The PDK used here is IHP SG13G2 with a modified .lib file: the timing, capacitance and power values were changed, while the .lef, .gds and wire RC files are unchanged. All results below are for the modified .lib, and differ from what the original PDK gives.

### src/rtl/gba_cart_arbiter.sv
// Shares one single-port memory between GBA cart reads (always first) and a host port.
// Define GBA_ARB_PREFETCH_EN to add a one-word read-ahead buffer on the GBA side.
module gba_cart_arbiter #(
    parameter int AW = 9,
    parameter int DW = 16
) (
    input  logic          clk100,
    input  logic          rst,
    input  logic          cs_fall,
    input  logic          rd_fall,
    input  logic          rd_rise,
    input  logic [15:0]   addr_in,
    output logic [DW-1:0] gba_data,
    input  logic          host_req,
    input  logic          host_we,
    input  logic [AW-1:0] host_addr,
    input  logic [DW-1:0] host_wdata,
    output logic          host_ack,
    output logic [DW-1:0] host_rdata,
    output logic          mem_en,
    output logic          mem_we,
    output logic [AW-1:0] mem_addr,
    output logic [DW-1:0] mem_wdata,
    input  logic [DW-1:0] mem_rdata
);

    typedef enum logic [2:0] {
        IDLE    = 3'd0,
        GBA_RD  = 3'd1,
        GBA_CAP = 3'd2,
        HOST_WR = 3'd3,
        HOST_RD = 3'd4
`ifdef GBA_ARB_PREFETCH_EN
        ,
        PF_RD   = 3'd5,
        PF_CAP  = 3'd6
`endif
    } state_t;

    state_t        state, state_next;
    state_t        pick_gba, pick_all;
    logic [AW-1:0] gaddr;
    logic          gba_pend;
    logic          gba_new;     // rd_fall that needs a memory read
    logic          gba_req;
    logic          hrd_cap;     // second cycle of HOST_RD
    logic [DW-1:0] rdata_q;
    logic          unused_addr;

    assign unused_addr = ^addr_in[15:AW];

`ifdef GBA_ARB_PREFETCH_EN
    logic [DW-1:0] pf_data;
    logic [AW-1:0] pf_addr, pf_iaddr;
    logic          pf_valid, pf_want;
    logic          pf_hit, pf_hit_live;

    // A fill still in its capture cycle can serve the GBA straight from mem_rdata.
    assign pf_hit_live = (state == PF_CAP) && (pf_iaddr == gaddr);
    assign pf_hit      = rd_fall && ((pf_valid && (pf_addr == gaddr)) || pf_hit_live);
    assign gba_new     = rd_fall && !pf_hit;
`else
    assign gba_new     = rd_fall;
`endif

    assign gba_req = gba_pend || gba_new;

    // GBA-side choice (never host); terminal host states use this so a held
    // host_req is not granted twice in its own ack cycle.
    always_comb begin
        pick_gba = IDLE;
        if (gba_req) begin
            pick_gba = GBA_RD;
        end
`ifdef GBA_ARB_PREFETCH_EN
        else if (pf_want) begin
            pick_gba = PF_RD;
        end
`endif
    end

    always_comb begin
        pick_all = pick_gba;
        if (pick_gba == IDLE && host_req) begin
            pick_all = host_we ? HOST_WR : HOST_RD;
        end
    end

    always_ff @(posedge clk100 or posedge rst) begin
        if (rst) begin
            state <= IDLE;
        end else begin
            state <= state_next;
        end
    end

    // Terminal states re-arbitrate directly, so returning through IDLE costs no
    // cycle and the GBA worst case stays at 4 cycles behind a host read.
    always_comb begin
        // NOTE: every output gets a default first so no path infers a latch.
        state_next = state;
        mem_en     = 1'b0;
        mem_we     = 1'b0;
        mem_addr   = '0;
        mem_wdata  = '0;
        host_ack   = 1'b0;
        host_rdata = rdata_q;
        case (state)
            IDLE: state_next = pick_all;
            GBA_RD: begin
                mem_en     = 1'b1;
                mem_addr   = gaddr;
                state_next = GBA_CAP;
            end
            GBA_CAP: state_next = pick_all;
            HOST_WR: begin
                mem_en     = 1'b1;
                mem_we     = 1'b1;
                mem_addr   = host_addr;
                mem_wdata  = host_wdata;
                host_ack   = 1'b1;
                state_next = pick_gba;
            end
            HOST_RD: begin
                if (!hrd_cap) begin
                    mem_en   = 1'b1;
                    mem_addr = host_addr;
                end else begin
                    // Bypass so read data is valid in the same cycle as host_ack.
                    host_ack   = 1'b1;
                    host_rdata = mem_rdata;
                    state_next = pick_gba;
                end
            end
`ifdef GBA_ARB_PREFETCH_EN
            PF_RD: begin
                mem_en     = 1'b1;
                mem_addr   = gaddr;
                state_next = PF_CAP;
            end
            PF_CAP: state_next = pick_all;
`endif
            default: state_next = IDLE;
        endcase
    end

    always_ff @(posedge clk100 or posedge rst) begin
        if (rst) begin
            gaddr    <= '0;
            gba_pend <= 1'b0;
            gba_data <= '0;
            rdata_q  <= '0;
            hrd_cap  <= 1'b0;
        end else begin
            // NOTE: state registers use non-blocking assignment so all update together.
            if (rd_rise) begin
                gaddr <= gaddr + AW'(1);
            end else if (cs_fall) begin
                gaddr <= addr_in[AW-1:0];
            end

            if (gba_new) begin
                gba_pend <= 1'b1;
            end else if (state == GBA_RD) begin
                gba_pend <= 1'b0;
            end

            hrd_cap <= (state == HOST_RD) && !hrd_cap;

            if (hrd_cap) begin
                rdata_q <= mem_rdata;
            end

            if (state == GBA_CAP) begin
                gba_data <= mem_rdata;
            end
`ifdef GBA_ARB_PREFETCH_EN
            if (pf_hit) begin
                gba_data <= pf_hit_live ? mem_rdata : pf_data;
            end
`endif
        end
    end

`ifdef GBA_ARB_PREFETCH_EN
    always_ff @(posedge clk100 or posedge rst) begin
        if (rst) begin
            pf_data  <= '0;
            pf_addr  <= '0;
            pf_iaddr <= '0;
            pf_valid <= 1'b0;
            pf_want  <= 1'b0;
        end else begin
            if (rd_rise) begin
                pf_want <= 1'b1;
            end else if (state == PF_RD || state == GBA_RD) begin
                pf_want <= 1'b0;
            end

            if (state == PF_RD) begin
                pf_iaddr <= gaddr;
            end

            if (state == PF_CAP) begin
                pf_data <= mem_rdata;
                pf_addr <= pf_iaddr;
            end

            if (cs_fall || (state == HOST_WR && host_addr == pf_addr)) begin
                pf_valid <= 1'b0;
            end else if (state == PF_CAP) begin
                pf_valid <= 1'b1;
            end
        end
    end
`endif

endmodule

### config.mk
export PLATFORM = ihp-sg13g2
export DESIGN_NAME = gba_cart_arbiter
export DESIGN_NICKNAME = d
export VERILOG_FILES = /design/src/rtl/gba_cart_arbiter.sv
export SDC_FILE = /design/constraint.sdc
export NUM_CORES = 1
export LEC_CHECK = 0
export BUFFER_PORTS_ARGS = -buffer_cell sg13g2_buf_4
export CORE_UTILIZATION = 43
export DETAILED_ROUTE_END_ITERATION = 8
export LIB_FILES = /design/modified/sg13g2_stdcell_typ_1p20V_25C.lib
export PLACE_DENSITY_LB_ADDON = 0.12
export RECOVER_POWER = 50
export SYNTH_ARGS = -nofsm -noshare
export SYNTH_HDL_FRONTEND = slang
export SYNTH_SLANG_ARGS = --single-unit
### constraint.sdc
create_clock -name clk100 -period 0.8 [get_ports clk100]
set_input_delay 0.08 -clock clk100 [delete_from_list [all_inputs] [get_ports clk100]]
set_output_delay 0.08 -clock clk100 [all_outputs]
set_load 0.1 [all_outputs]
### ihp-sg13g2_excerpts/config.mk
# Excerpt of ihp-sg13g2/config.mk
# The design's config.mk overrides what is set with ?=.
export DONT_USE_CELLS += \
sg13g2_lgcp_1 \
sg13g2_sighold \
sg13g2_slgcp_1 \
sg13g2_dfrbp_2
export IO_PLACER_V ?= Metal2
export IO_PLACER_H ?= Metal3
export MIN_ROUTING_LAYER    ?= Metal2
export MAX_ROUTING_LAYER    ?= Metal5
### ihp-sg13g2_excerpts/tech.lef
# Excerpt of ihp-sg13g2/lef/sg13g2_tech.lef
LAYER Metal2
  TYPE ROUTING ;
  DIRECTION VERTICAL ;
  PITCH 0.48 ;
  WIDTH 0.20 ;
END Metal2
LAYER Metal3
  TYPE ROUTING ;
  DIRECTION HORIZONTAL ;
  PITCH 0.42 ;
  WIDTH 0.20 ;
END Metal3
LAYER Metal4
  TYPE ROUTING ;
  DIRECTION VERTICAL ;
  PITCH 0.48 ;
  WIDTH 0.20 ;
END Metal4
LAYER Metal5
  TYPE ROUTING ;
  DIRECTION HORIZONTAL ;
  PITCH 0.42 ;
  WIDTH 0.20 ;
END Metal5
# Excerpt of ihp-sg13g2/lef/sg13g2_stdcell.lef
SITE CoreSite
  CLASS CORE ;
  SIZE 0.48 BY 3.78 ;
END CoreSite
### ihp-sg13g2_excerpts/setRC.tcl
# Excerpt of ihp-sg13g2/setRC.tcl
# Resistance in kohm and capacitance in pF, per um of wire. Final timing uses extracted values instead.
set_layer_rc -layer Metal2 -resistance 2.53519E-03 -capacitance 1.69121E-04
set_layer_rc -layer Metal3 -resistance 1.54329E-03 -capacitance 1.82832E-04
set_layer_rc -layer Metal4 -resistance 6.31424E-04 -capacitance 1.66454E-04
set_layer_rc -layer Metal5 -resistance 6.84051E-04 -capacitance 8.57431E-05
set_wire_rc -signal -resistance 2.07259E-03 -capacitance 1.73072E-04
set_wire_rc -clock -resistance 2.48603E-03 -capacitance 1.44812E-04
### ihp-sg13g2_excerpts/modified/cells.lib
/* modified .lib: these are not the original PDK's values */
/* An excerpt, not the whole library; the values are the modified ones that the flow read. Cells:
   for some kinds of gate, the type with the most instances after synthesis of the first run. It
   also covers part of the worst setup path after synthesis of the first run. Delay tables are given
   for some arcs of that path, cut to the rows and columns near its slews and loads. The other
   tables are samples, cut to their first index points. Everything else is left out. */
/* /design/modified/sg13g2_stdcell_typ_1p20V_25C.lib (modified) */
library (sg13g2_stdcell_typ_1p20V_25C) {
  delay_model : table_lookup;
  capacitive_load_unit (1,pf);
  leakage_power_unit : "1pW";
  time_unit : "1ns";
  voltage_unit : "1V";
  input_threshold_pct_fall : 50;
  input_threshold_pct_rise : 50;
  nom_voltage : 1.2;
  output_threshold_pct_fall : 50;
  output_threshold_pct_rise : 50;
  slew_lower_threshold_pct_fall : 20;
  slew_lower_threshold_pct_rise : 20;
  slew_upper_threshold_pct_fall : 80;
  slew_upper_threshold_pct_rise : 80;
  power_lut_template (POWER_7x7ds1) {
    variable_1 : input_transition_time;
    variable_2 : total_output_net_capacitance;
  }
  lu_table_template (TIMING_DELAY_7x7ds1) {
    variable_1 : input_net_transition;
    variable_2 : total_output_net_capacitance;
  }
  power_lut_template (passive_POWER_7x1ds1) {
    variable_1 : input_transition_time;
  }
  cell (sg13g2_a21oi_1) {
    area : 9.072;
    cell_leakage_power : 66.3967;
    pin (Y) {
      direction : "output";
      function : "!((A1*A2)+B1)";
      timing () {
        related_pin : "A1";
        timing_sense : negative_unate;
        timing_type : combinational;
        cell_rise (TIMING_DELAY_7x7ds1) {
          index_1 ("0.0186, 0.0966");
          index_2 ("0.001, 0.0234");
          values ( \
            "0.0286152, 0.109009", \
            "0.0443152, 0.128809" \
          );
        }
      }
    }
    pin (A1) {
      direction : "input";
      capacitance : 0.00304406;
    }
    pin (A2) {
      direction : "input";
      capacitance : 0.00307998;
    }
    pin (B1) {
      direction : "input";
      capacitance : 0.00290707;
    }
  }
  cell (sg13g2_and2_1) {
    area : 9.072;
    cell_leakage_power : 82.566;
    pin (X) {
      direction : "output";
      function : "(A*B)";
      timing () {
        related_pin : "A";
        timing_sense : positive_unate;
        timing_type : combinational;
        cell_rise (TIMING_DELAY_7x7ds1) {
          index_1 ("0.0186, 0.0966, 0.174");
          index_2 ("0.001, 0.0234, 0.039");
          values ( \
            "0.0397785, 0.0810492, 0.107271", \
            "0.0590923, 0.100947, 0.127123", \
            "0.0717666, 0.114117, 0.140429" \
          );
        }
      }
      internal_power () {
        related_pin : "B";
        rise_power (POWER_7x7ds1) {
          index_1 ("0.0186, 0.0966");
          index_2 ("0.001, 0.0234, 0.039");
          values ( \
            "0.00691326, 0.00726933, 0.00727141", \
            "0.00669515, 0.0070139, 0.00709912" \
          );
        }
      }
    }
    pin (A) {
      direction : "input";
      capacitance : 0.00188149;
    }
    pin (B) {
      direction : "input";
      capacitance : 0.00187673;
    }
  }
  cell (sg13g2_buf_8) {
    area : 23.5872;
    cell_leakage_power : 651.129;
    pin (X) {
      direction : "output";
      function : "A";
      timing () {
        related_pin : "A";
        timing_sense : positive_unate;
        timing_type : combinational;
        cell_rise (TIMING_DELAY_7x7ds1) {
          index_1 ("0.0186, 0.0966");
          index_2 ("0.001, 0.1872");
          values ( \
            "0.0419028, 0.0965332", \
            "0.0702589, 0.125771" \
          );
        }
      }
    }
    pin (A) {
      direction : "input";
      capacitance : 0.00702394;
    }
  }
  cell (sg13g2_dfrbpq_1) {
    area : 48.9888;
    cell_leakage_power : 393.097;
    pin (Q) {
      direction : "output";
      function : "IQ";
      timing () {
        related_pin : "CLK";
        timing_sense : non_unate;
        timing_type : rising_edge;
        cell_rise (TIMING_DELAY_7x7ds1) {
          index_1 ("0.0186, 0.0966");
          index_2 ("0.001, 0.0234");
          values ( \
            "0.0844085, 0.11964", \
            "0.104697, 0.140239" \
          );
        }
      }
    }
    pin (CLK) {
      direction : "input";
      capacitance : 0.00282507;
      internal_power () {
        rise_power (passive_POWER_7x1ds1) {
          index_1 ("0.0186, 0.0966");
          values ( \
            "0.00950025, 0.00916803" \
          );
        }
      }
    }
    pin (D) {
      direction : "input";
      capacitance : 0.00144801;
    }
    pin (RESET_B) {
      direction : "input";
      capacitance : 0.00518839;
    }
    ff (IQ,IQN) {
      clear : "RESET_B'";
      clocked_on : "CLK";
      next_state : "D";
    }
  }
  cell (sg13g2_inv_1) {
    area : 5.4432;
    cell_leakage_power : 56.0728;
    pin (Y) {
      direction : "output";
      function : "!(A)";
      timing () {
        related_pin : "A";
        timing_sense : negative_unate;
        timing_type : combinational;
        cell_fall (TIMING_DELAY_7x7ds1) {
          index_1 ("0.0186, 0.0966");
          index_2 ("0.001, 0.0234, 0.039");
          values ( \
            "0.0151117, 0.0548326, 0.0810221", \
            "0.03016, 0.089566, 0.118166" \
          );
        }
      }
    }
    pin (A) {
      direction : "input";
      capacitance : 0.00217926;
    }
  }
  cell (sg13g2_mux2_1) {
    area : 18.144;
    cell_leakage_power : 130.56;
    pin (X) {
      direction : "output";
      function : "(!S*A0)+(S*A1)";
      timing () {
        related_pin : "A0";
        timing_sense : positive_unate;
        timing_type : combinational;
        cell_rise (TIMING_DELAY_7x7ds1) {
          index_1 ("0.0186, 0.0966");
          index_2 ("0.001, 0.0234, 0.039");
          values ( \
            "0.0637652, 0.120764, 0.156591", \
            "0.0924288, 0.149696, 0.185601" \
          );
        }
      }
      internal_power () {
        related_pin : "S";
        rise_power (POWER_7x7ds1) {
          index_1 ("0.0186, 0.0966");
          index_2 ("0.001, 0.0234, 0.039");
          values ( \
            "0.00925831, 0.00964652, 0.00967457", \
            "0.00916514, 0.00953366, 0.00959323" \
          );
        }
      }
    }
    pin (A0) {
      direction : "input";
      capacitance : 0.00214102;
    }
    pin (A1) {
      direction : "input";
      capacitance : 0.00222115;
    }
    pin (S) {
      direction : "input";
      capacitance : 0.00388874;
    }
  }
  cell (sg13g2_nand2_1) {
    area : 7.2576;
    cell_leakage_power : 53.6221;
    pin (Y) {
      direction : "output";
      function : "!(A*B)";
    }
    pin (A) {
      direction : "input";
      capacitance : 0.00253962;
    }
    pin (B) {
      direction : "input";
      capacitance : 0.00262075;
    }
  }
  cell (sg13g2_nand2b_1) {
    area : 9.072;
    pin (Y) {
      direction : "output";
      function : "!(!A_N*B)";
      timing () {
        related_pin : "B";
        timing_sense : negative_unate;
        timing_type : combinational;
        cell_fall (TIMING_DELAY_7x7ds1) {
          index_1 ("0.0186, 0.0966, 0.174");
          index_2 ("0.001, 0.0234, 0.039");
          values ( \
            "0.0219561, 0.0768535, 0.113948", \
            "0.0354781, 0.0974203, 0.135051", \
            "0.043747, 0.115322, 0.154828" \
          );
        }
      }
    }
    pin (A_N) {
      direction : "input";
      capacitance : 0.00197312;
    }
    pin (B) {
      direction : "input";
      capacitance : 0.00266233;
    }
  }
  cell (sg13g2_nor2_1) {
    area : 7.2576;
    cell_leakage_power : 50.5833;
    pin (Y) {
      direction : "output";
      function : "!(A+B)";
    }
    pin (A) {
      direction : "input";
      capacitance : 0.0022501;
    }
    pin (B) {
      direction : "input";
      capacitance : 0.0021601;
    }
  }
  cell (sg13g2_nor2_2) {
    area : 10.8864;
    pin (Y) {
      direction : "output";
      function : "!(A+B)";
      timing () {
        related_pin : "A";
        timing_sense : negative_unate;
        timing_type : combinational;
        cell_fall (TIMING_DELAY_7x7ds1) {
          index_1 ("0.0186, 0.0966, 0.174");
          index_2 ("0.001, 0.0234");
          values ( \
            "0.0139504, 0.029982", \
            "0.028845, 0.0542599", \
            "0.0372225, 0.0706749" \
          );
        }
      }
    }
    pin (A) {
      direction : "input";
      capacitance : 0.00429446;
    }
    pin (B) {
      direction : "input";
      capacitance : 0.0041472;
    }
  }
  cell (sg13g2_nor3_2) {
    area : 16.3296;
    pin (Y) {
      direction : "output";
      function : "!(A+B+C)";
      timing () {
        related_pin : "A";
        timing_sense : negative_unate;
        timing_type : combinational;
        cell_rise (TIMING_DELAY_7x7ds1) {
          index_1 ("0.0186, 0.0966");
          index_2 ("0.001, 0.0468");
          values ( \
            "0.041194, 0.161963", \
            "0.0559853, 0.178104" \
          );
        }
      }
    }
    pin (A) {
      direction : "input";
      capacitance : 0.00426217;
    }
    pin (B) {
      direction : "input";
      capacitance : 0.00425633;
    }
    pin (C) {
      direction : "input";
      capacitance : 0.00412317;
    }
  }
  cell (sg13g2_o21ai_1) {
    area : 9.072;
    cell_leakage_power : 82.316;
    pin (Y) {
      direction : "output";
      function : "!((A1+A2)*B1)";
      timing () {
        related_pin : "A2";
        timing_sense : negative_unate;
        timing_type : combinational;
        cell_rise (TIMING_DELAY_7x7ds1) {
          index_1 ("0.0186, 0.0966");
          index_2 ("0.0648, 0.108, 0.18");
          values ( \
            "0.46603, 0.741446, 1.20057", \
            "0.499602, 0.775652, 1.23473" \
          );
        }
      }
    }
    pin (A1) {
      direction : "input";
      capacitance : 0.0023938;
    }
    pin (A2) {
      direction : "input";
      capacitance : 0.00237183;
    }
    pin (B1) {
      direction : "input";
      capacitance : 0.00227884;
    }
  }
  cell (sg13g2_or2_1) {
    area : 9.072;
    cell_leakage_power : 112.597;
    pin (X) {
      direction : "output";
      function : "(A+B)";
      timing () {
        related_pin : "A";
        timing_sense : positive_unate;
        timing_type : combinational;
        cell_rise (TIMING_DELAY_7x7ds1) {
          index_1 ("0.0186, 0.0966, 0.174");
          index_2 ("0.001, 0.0234");
          values ( \
            "0.0546757, 0.118671", \
            "0.0907245, 0.155227", \
            "0.113972, 0.179318" \
          );
        }
      }
    }
    pin (A) {
      direction : "input";
      capacitance : 0.00190094;
    }
    pin (B) {
      direction : "input";
      capacitance : 0.00176878;
    }
  }
}
# results with the modified .lib
Word-level counts from Yosys, hierarchy flattened --
Index checks and enable logic that the tools add are counted.
Word-level totals: memory bits (read-only) 0, word-level logic and storage cells 41, bits in writable memories 0, latch bits 0, bits of input ports 64, register bits after elaboration 46, output and inout bits 60, memories 0
Operators by class: divide/modulo/power cells 0, bitwise logic cells 0, multiply operators 0, mux-type cells 19, shifts and indexed selects 0, $add $sub $neg 1, magnitude comparators 0, reduce and logical (&&, ||, !) cells 10, equal/unequal tests 5
Operators with widths (number):
- $mux W16 | 3
- $mux W9 | 3
- $pmux W9 S3 | 1
- $pmux W3 S4 | 1
- $add A9 B1 Y9 const B | 1
- $mux W3 | 3
- $eq A3 B2 Y1 const B | 2
- $logic_not A3 Y1 | 2
- $mux W1 | 6
- $pmux W1 S2 | 2
- $reduce_bool A2 Y1 | 2
- $reduce_or A2 Y1 | 2
- $eq A3 B1 Y1 const B | 1
- $eq A3 B3 Y1 const B | 1
- $logic_and A1 B1 Y1 | 2
- $ne A2 B2 Y1 const B | 1
- $logic_not A1 Y1 | 1
- $logic_or A1 B1 Y1 | 1

Longest topological paths before layout --
Gate-level depths: netlist of the first run.
depth after elaboration 6, gate-level depth with buffers 7

Least setup slack after synthesis of the first run --
No wires, ideal clock.
path kind register -> output, start register state[2], end output mem_addr[0], stages on the path, launching flop included 8, arrival time 1017 ps, slack -297 ps, path through dfrbpq_1 > inv_1 > nor3_2 > buf_8 > nand2b_1 > inv_2 > nor2_2 > o21ai_1
On the way: cells in the longest elaborated chain, start to end 2, elaborated cells between the ends (all ways) 4, classes of those cells eq/ne: 3; mux: 1
Ends and longest elaborated chain:
- from (decl) | RTL line 40 | state_t state, state_next;
- from (signal assigned) | RTL line 93 | state <= state_next;
- $eq A3 B3 Y1 (tied with other cells) | RTL line 108 | case (state)
- $pmux W9 S3 (*) | RTL line 108
- to (decl) | RTL line 22 | output logic [AW-1:0] mem_addr,
Mark *: on every way between the ends. The rest lies on a longest branch, timed or not.

Worst setup path in the final report of the first run --
start register state[2], end output mem_addr[3]
The elaborated chain is that of the path after synthesis.

Use of the excerpt's cells after synthesis of the first run --
Instances and area:
- mux2_1 | number 48, total area 870.9 um^2
- dfrbpq_1 | number 46, total area 2253.5 um^2
- and2_1 | number 18, total area 163.3 um^2
- o21ai_1 | number 16, total area 145.2 um^2
- nor2_1 | number 16, total area 116.1 um^2
- nand2_1 | number 15, total area 108.9 um^2
- inv_1 | number 15, total area 81.6 um^2
- a21oi_1 | number 8, total area 72.6 um^2
- buf_8 | number 3, total area 70.8 um^2
- nor3_2 | number 2, total area 32.7 um^2
- nand2b_1 | number 2, total area 18.1 um^2
- or2_1 | number 2, total area 18.1 um^2
- nor2_2 | number 1, total area 10.9 um^2
- types not in the excerpt (13) | number 31, total area 313.9 um^2
- total | number 223, total area 4276.5 um^2

Cell delays on the worst setup path before layout of the first run --
No wires, ideal clock.
Start of the path: path kind register -> output, clock arrival at the launching flip-flop 0.0000 ns
Arc by arc:
- dfrbpq_1 | arc CLK to Q, transitions rise to rise, input slew 0.0000 ns, fanout 3, load 0.0067 pF, cell delay 0.0885 ns
- inv_1 | arc A to Y, transitions rise to fall, input slew 0.0210 ns, fanout 2, load 0.0072 pF, cell delay 0.0266 ns
- nor3_2 | arc A to Y, transitions fall to rise, input slew 0.0217 ns, fanout 1, load 0.0071 pF, cell delay 0.0580 ns
- buf_8 | arc A to X, transitions rise to rise, input slew 0.0482 ns, fanout 9, load 0.0374 pF, cell delay 0.0634 ns
- nand2b_1 | arc B to Y, transitions rise to fall, input slew 0.0249 ns, fanout 2, load 0.0064 pF, cell delay 0.0365 ns
- inv_2 | arc A to Y, transitions fall to rise, input slew 0.0304 ns, fanout 3, load 0.0075 pF, cell delay 0.0230 ns
- nor2_2 | arc A to Y, transitions rise to fall, input slew 0.0190 ns, fanout 9, load 0.0202 pF, cell delay 0.0278 ns
- o21ai_1 | arc A2 to Y, transitions fall to rise, input slew 0.0248 ns, fanout 1, load 0.1000 pF, cell delay 0.6932 ns
End of the path: arrival time 1.0170 ns, required time 0.7200 ns, slack -0.2970 ns

# results with the modified .lib
==> results of run 1 <==
## worst max path at each step
stage                  start           to  slack, ns  depth (start not counted)
floorplan           state[2]  mem_addr[0]      -0.29                          7
global placement    state[0]  mem_addr[3]       0.12                          6
detailed placement  state[0]  mem_addr[4]        0.1                          6
CTS                 state[2]  mem_addr[4]      -0.02                          8
global route        state[2]  mem_addr[4]      -0.08                          8
finish              state[2]  mem_addr[3]      -0.02                          8
## through the flow
stage,cells,TNS (ns),setup slack (ns),utilization
floorplan,223,-2.54,-0.288,-
global placement,351,0,0.122,0.614
detailed placement,351,0,0.0989,0.614
CTS,384,-0.0450,-0.0214,0.670
global route,382,-2.16,-0.0782,0.682
finish,382,-0.103,-0.0163,0.682
## cells in the final DEF, fill, tap and decap left out
cell / Yosys / routed
nand4_1: 2 / 2
a22oi_1: 1 / 1
a221oi_1: 2 / 2
or2_1: 2 / 2
buf_1: 2 / 31
and2_2: 0 / 1
nor2b_1: 2 / 1
and2_1: 18 / 17
dfrbpq_1: 46 / 45
dlygate4sd2_1: 0 / 1
nand3_1: 6 / 6
a21o_1: 2 / 2
nor3_1: 7 / 7
dfrbpq_2: 0 / 1
o21ai_1: 16 / 16
inv_4: 0 / 1
mux2_1: 48 / 48
nand2_1: 15 / 15
a21oi_1: 8 / 8
nor2_1: 16 / 16
nor2b_2: 0 / 1
nand2_2: 1 / 1
buf_8: 3 / 36
or2_2: 1 / 1
nor2_2: 1 / 1
nor3_2: 2 / 2
inv_1: 15 / 14
nand2b_1: 2 / 2
buf_2: 2 / 6
buf_4: 2 / 94
inv_2: 1 / 1
## cell families (layout without fill, tap and decap cells)
kind of cell           count (synthesis)  in the layout  share of synthesized area
buffers and inverters                 25            184                     0.0518
AO/OA/AOI/OAI                         29             29                     0.0662
flip-flops                            46             46                      0.527
multiplexers                          48             48                      0.204
AND/OR/NAND/NOR                       75             75                      0.151
## worst register-to-register path, delay by kind of cell, from the launching register on
family,cells,stage delay (ns)
buf+inv,9,0.35
simple gates,2,0.12
flops,1,0.11
compound gates,1,0.03
## layout make-up
| type | instances | share of cell area |
|---|---|---|
| Timing Repair Buffer | 157 | 0.352 |
| Sequential cell | 46 | 0.338 |
| Multi-Input combinational cell | 152 | 0.271 |
| Clock buffer | 11 | 0.0240 |
| Inverter | 16 | 0.0142 |
## metal layers
layer,track usage,part of all wire,vias to the layer above
Metal1,-,-,1118
Metal2,0.214,0.54,920
Metal3,0.123,0.44,31
Metal4,0,0.015,0
Metal5,0,0,-
## registers in the layout (all words and copies together) (netlist names)
signal / count
gaddr: 9
gba_data: 16
gba_pend: 1
hrd_cap: 1
rdata_q: 16
state: 3
## timing repair
item	CTS	global route
resized for setup	32	21
pin swaps	5	6
endpoints found under the setup margin	34	45
setup buffers	23	6
## power groups by stage
stage	Sequential [µW]	Clock [µW]	Combinational, µW
floorplan	5440	0	4520
global placement	4130	0	7850
detailed placement	4160	0	7910
CTS	4140	1030	8360
global route	4230	1120	8970
finish	4130	1000	8650
==> metrics.csv, run 1 <==
stage,metric,value,unit
global_routing,grt_util_all_layers,0.0817,
clock_tree,cts_tree,done,
final_layout,area_growth,55.8,%
floorplan,die_area,18200,µm²
synthesis,synth_top_cells_by_count,"mux2_1, dfrbpq_1, and2_1",
synthesis,yosysSeqAreaShare,0.527,
route,drt_iter0_drc,90,
run,maxCapViolCount,0,
synthesis,yosys.cell_types.count,26,
timing,whs,0.0264,ns
clock_tree,clock_path_buffers,2,
worst_setup_path,crit_fanout,5,
synthesis,synthCells,223,
min_path,hold_class,in -> reg,
timing,rsz0062_at_grt,true,
power_and_ir_drop,internal-power,7460,µW
synthesis,yosys-top-cells-area,"dfrbpq_1, mux2_1, and2_1, o21ai_1, nor2_1",
route,vias_per_cell,5.42,
floorplan,io_pins,124,
timing,worst_slew_pin_slew,0.177,ns
synthesis,syn_area,4280,µm²
worst_setup_path,cp_slowest_stage_delay,0.12,ns
synthesis,synth_top_cell_by_area,dfrbpq_1,
placement,dp_hpwl,8250,µm
power_and_ir_drop,p_seq_frac,0.300,
min_path,worstHoldStart,rd_fall,
floorplan,core_area,9770,µm²
min_path,worstHoldPathCells,2,
floorplan,rows,26,
route,wl_metal2,5580,µm
timing,maxSlewViolCount,0,
route,vias,2069,
clock_tree,clock_latency,0.16,ns
placement,place_congestion,0.595,
placement,dpl_cell_area,6000,µm²
global_routing,grt_remaining_overflow,0,
synthesis,yosysMostFrequentCell,mux2_1,
synthesis,syn_area_per_cell,19.2,µm²
clock_tree,numCtsBuffers,9,
synthesis,yosys_register_bits,46,
worst_setup_path,crit_buf_inv,4,
final_layout,diodes,0,
synthesis,synth_fp_nets,287,
run_status,violations,setup timing,
worst_setup_path,path_cells,inv_4 -> nor3_2 -> nand2b_1 -> inv_2 -> nor2_2 -> buf_2 -> o21ai_1 -> buf_8,
global_routing,grt_pass1_wl,16200,µm
route,drc,0,
clock_tree,clock-sinks,46,
placement,place.port_buffers,116,
timing,finalHoldViolCount,0,
route,wl_per_cell,26.9,µm
power_and_ir_drop,switching_power,6320,µW
route,wl,10300,µm
timing,setup_viol,13,
route,dr.pass1.iters,4,
worst_setup_path,worstSetupPathType,reg -> out,
timing,worst_clock_skew,0.00256,ns
timing,timing.final.ws_setup,-0.0163,ns
worst_setup_path,reg2reg_depth,12,
worst_setup_path,worstPathRequired,0.72,ns
power_and_ir_drop,max-vdd-ir-drop,0.0266,V
clock_tree,htree_levels,3,
worst_setup_path,slowest_stage,o21ai_1,
timing,fin_crit,0.816,ns
worst_setup_path,cp.arrival,0.74,ns
final_layout,drive_gt1_frac,0.382,
route,wl_metal3,4540,µm
timing,fanout_violations,0,
power_and_ir_drop,p_sw_frac,0.459,
power_and_ir_drop,clock_power_share,0.073,
worst_setup_path,r2r_slack,0.11,ns
power_and_ir_drop,total_power,13800,µW
floorplan,tapCellCount,0,
timing,finalCritPeriodShare,1.02,
global_routing,grt_pass1_vias,2281,
final_layout,n_fill_cell,475,
clock_tree,holdBufCountCts,0,
worst_setup_path,r2r_end,state[2],
power_and_ir_drop,p_per_area,2070,nW/µm²
timing,fmax,1230,MHz
min_path,whs_endpoint,gba_pend,
run_status,status,finished with violations,
global_routing,grt_start_max_net_pins,9,
worst_setup_path,worst_setup_path_end_kind,primary output,
synthesis,synth_top_area_share,0.527,
worst_setup_path,cp_top_family,buffers and inverters,
final_layout,layout.area.seq,2260,µm²
power_and_ir_drop,cellLeakagePower,0.173,µW
worst_setup_path,start_kind,flip-flop,
final_layout,finalNetCount,446,
final_layout,final_cell_area,6660,µm²
synthesis,ys_warn_count,1,
worst_setup_path,r2r_start,state[2],
floorplan,initial_core_util,0.438,
floorplan,dieWidth,135,µm
final_layout,multi_input_area,1810,µm²
clock_tree,clockRootBuffer,buf_4,
power_and_ir_drop,combPwrFrac,0.628,
floorplan,die_h,135,µm
timing,slew_headroom,0.929,
route,postRouteAntennaNets,0,
clock_tree,clk_pin_slew,0.03,ns
route,wl_metal4,159,µm
global_routing,antenna_found_initial,0,
synthesis,synthFlopType,dfrbpq_1,
Note: power is estimated with default switching activity, not from simulation.
==> inputs of run 2 (changes only) <==
--- a/config.mk
+++ b/config.mk
@@ -6,7 +6,7 @@
 export NUM_CORES = 1
 export LEC_CHECK = 0
 export BUFFER_PORTS_ARGS = -buffer_cell sg13g2_buf_4
-export CORE_UTILIZATION = 43
+export CORE_UTILIZATION = 40
 export DETAILED_ROUTE_END_ITERATION = 8
 export LIB_FILES = /design/modified/sg13g2_stdcell_typ_1p20V_25C.lib
 export PLACE_DENSITY_LB_ADDON = 0.12
# results with the modified .lib
==> run 2 against run 1 <==
Critical endpoint is now mem_addr[2]; first-iteration DRC count is 39% higher; worst hold slack lost 0.0010 ns; flip-flop and latch count did not move; the run still ends with setup timing unresolved; clock-buffer cell count unchanged.
==> metrics.csv, run 2 (synthesis results as in run 1) <==
stage,metric,value,unit,change
route,wl_per_cell,26.1,µm,-3.0%
final_layout,drive_gt1_frac,0.394,,+0.0116
route,drc,0,,unchanged
floorplan,tapCellCount,0,,unchanged
floorplan,initial_core_util,0.424,,-0.0143
worst_setup_path,r2r_end,state[2],,
global_routing,busiest_layer,Metal2,,
floorplan,die_h,138,µm,+2.7%
final_layout,final_common_cell,buf_4,,
clock_tree,clockRootBuffer,buf_4,,
final_layout,layout_common_cells,"buf_4, mux2_1, buf_8",,
global_routing,grt_start_max_net_pins,9,,unchanged
global_routing,antenna_found_initial,0,,unchanged
power_and_ir_drop,cellLeakagePower,0.186,µW,+7.7%
clock_tree,clock_path_buffers,2,,unchanged
placement,dpl_cell_area,6000,µm²,about the same
timing,fin_crit,0.811,ns,-0.00561 ns
power_and_ir_drop,p_per_area,2050,nW/µm²,-0.75%
worst_setup_path,cp.arrival,0.73,ns,about the same
global_routing,grt_use_metal4,0.00509,,+0.00509
route,wl,10100,µm,-2.0%
clock_tree,clock_latency,0.16,ns,about the same
timing,finalCritPeriodShare,1.01,,-0.00701
timing,timing.final.ws_setup,-0.0107,ns,+0.00561 ns
worst_setup_path,r2r_start,state[2],,
timing,slew_headroom,0.927,,-0.00259
placement,place_congestion,0.603,,+1.3%
final_layout,reg_top3,"gba_data x16, rdata_q x16, gaddr x9",,
global_routing,grt_util_all_layers,0.0732,,-0.00851
floorplan,core_area,10100,µm²,+3.4%
final_layout,finalNonFillerCells,386,,+1.0%
floorplan,io_pins,124,,unchanged
route,postRouteAntennaNets,0,,unchanged
floorplan,rows,26,,unchanged
timing,rsz0062_at_grt,true,,
power_and_ir_drop,max-vdd-ir-drop,0.0268,V,+0.96%
global_routing,grt_pass1_vias,2261,,-0.88%
timing,fmax,1230,MHz,+0.69%
global_routing,grt_pass1_wl,15300,µm,-5.9%
timing,setup_viol,1,,-12
final_layout,final_util,0.676,,-0.00687
worst_setup_path,worst_setup_path_end_kind,primary output,,
clock_tree,clk_pin_slew,0.03,ns,about the same
placement,dp_hpwl,8060,µm,-2.3%
clock_tree,htree_levels,3,,unchanged
timing,fanout_violations,0,,unchanged
route,drt_iter0_drc,125,,+39%
worst_setup_path,worstPathRequired,0.72,ns,about the same
worst_setup_path,reg2reg_depth,14,,+2
worst_setup_path,r2r_slack,0.03,ns,-0.08 ns
placement,place.port_buffers,116,,unchanged
timing,maxSlewViolCount,0,,unchanged
timing,worst_slew_pin_slew,0.184,ns,+0.00649 ns
run_status,violations,setup timing,,
final_layout,diodes,0,,unchanged
clock_tree,cts_tree,done,,
run_status,status,finished with violations,,
final_layout,final_cell_area,6820,µm²,+2.3%
timing,finalHoldViolCount,0,,unchanged
min_path,worstHoldPathCells,2,,unchanged
clock_tree,numCtsBuffers,9,,unchanged
min_path,hold_class,in -> reg,,
route,dr.pass1.iters,4,,unchanged
placement,placedCellCount,351,,unchanged
final_layout,finalNetCount,450,,+0.90%
floorplan,die_area,19200,µm²,+5.5%
min_path,worstHoldStart,rd_fall,,
global_routing,grt_remaining_overflow,0,,unchanged
clock_tree,clock-sinks,46,,unchanged
global_routing,use_metal2,0.178,,-0.0360
route,vias,2009,,-2.9%
timing,worst_clock_skew,0.00200,ns,-0.000561 ns
global_routing,metal3_usage,0.117,,-0.00580
worst_setup_path,worstSetupPathType,reg -> out,,
clock_tree,holdBufCountCts,0,,unchanged
run,maxCapViolCount,0,,unchanged
route,vias_per_cell,5.20,,-3.9%
floorplan,dieWidth,138,µm,+2.7%
final_layout,area_growth,59.5,%,
worst_setup_path,start_kind,flip-flop,,
worst_setup_path,crit_fanout,5,,unchanged
timing,whs,0.0254,ns,-0.00101 ns
min_path,whs_endpoint,gba_pend,,
run 2: changes by cell type in the layout (fill, tap and decap cells not counted), sizes merged:
cell  change
buf       +4
run 2: metrics by stage:
stage / worst slack (ns) / total power, µW / TNS, ns
floorplan: -0.288 / 9960 / -2.54
global placement: 0.102 / 12000 / 0
detailed placement: 0.0897 / 12100 / 0
CTS: -0.0173 / 13600 / -0.0963
global route: -0.0633 / 14600 / -0.628
finish: -0.0107 / 14000 / -0.0107
run 2: report_power, final:
part	switching [µW]	total, µW	internal (µW)
Combinational	5520	8880	3360
Sequential	305	4120	3820
Clock	482	986	505
Total	6310	14000	7680
run 2: layout make-up:
type,count,area [µm²]
Multi-Input combinational cell,152,1810
Clock buffer,11,160
Sequential cell,46,2260
Fill cell,483,3270
Timing Repair Buffer,161,2500
Inverter,16,94.3
run 2: repair_timing:
| item | in CTS | in global routing |
|---|---|---|
| pin swaps | 3 | 6 |
| gates resized for setup | 30 | 38 |
| endpoints found under the setup margin | 37 | 41 |
| setup buffers | 13 | 12 |
run 2: worst max-delay path, stage by stage (launching register included):
cell      delay, ns
dfrbpq_2       0.10
nor2b_2        0.07
and2_2         0.07
nor2_2         0.03
buf_8          0.05
o21ai_1        0.13
buf_8          0.11
run 2: worst max path at each step:
stage / depth (start not counted) / to / start
3_5_place_dp: 4 / host_rdata[7] / hrd_cap
5_1_grt: 6 / mem_addr[2] / state[0]
6_report: 6 / mem_addr[2] / state[0]
3_3_place_gp: 4 / host_rdata[14] / hrd_cap
2_1_floorplan: 7 / mem_addr[0] / state[2]
4_1_cts: 8 / mem_addr[0] / state[2]
run 2: per-layer routing:
metal | vias to the layer above | part of all wire | wire, µm
Metal4 | 0 | 0.031 | 310
Metal5 | - | 0 | 0
Metal2 | 847 | 0.52 | 5240
Metal3 | 30 | 0.45 | 4530
Metal1 | 1132 | - | -
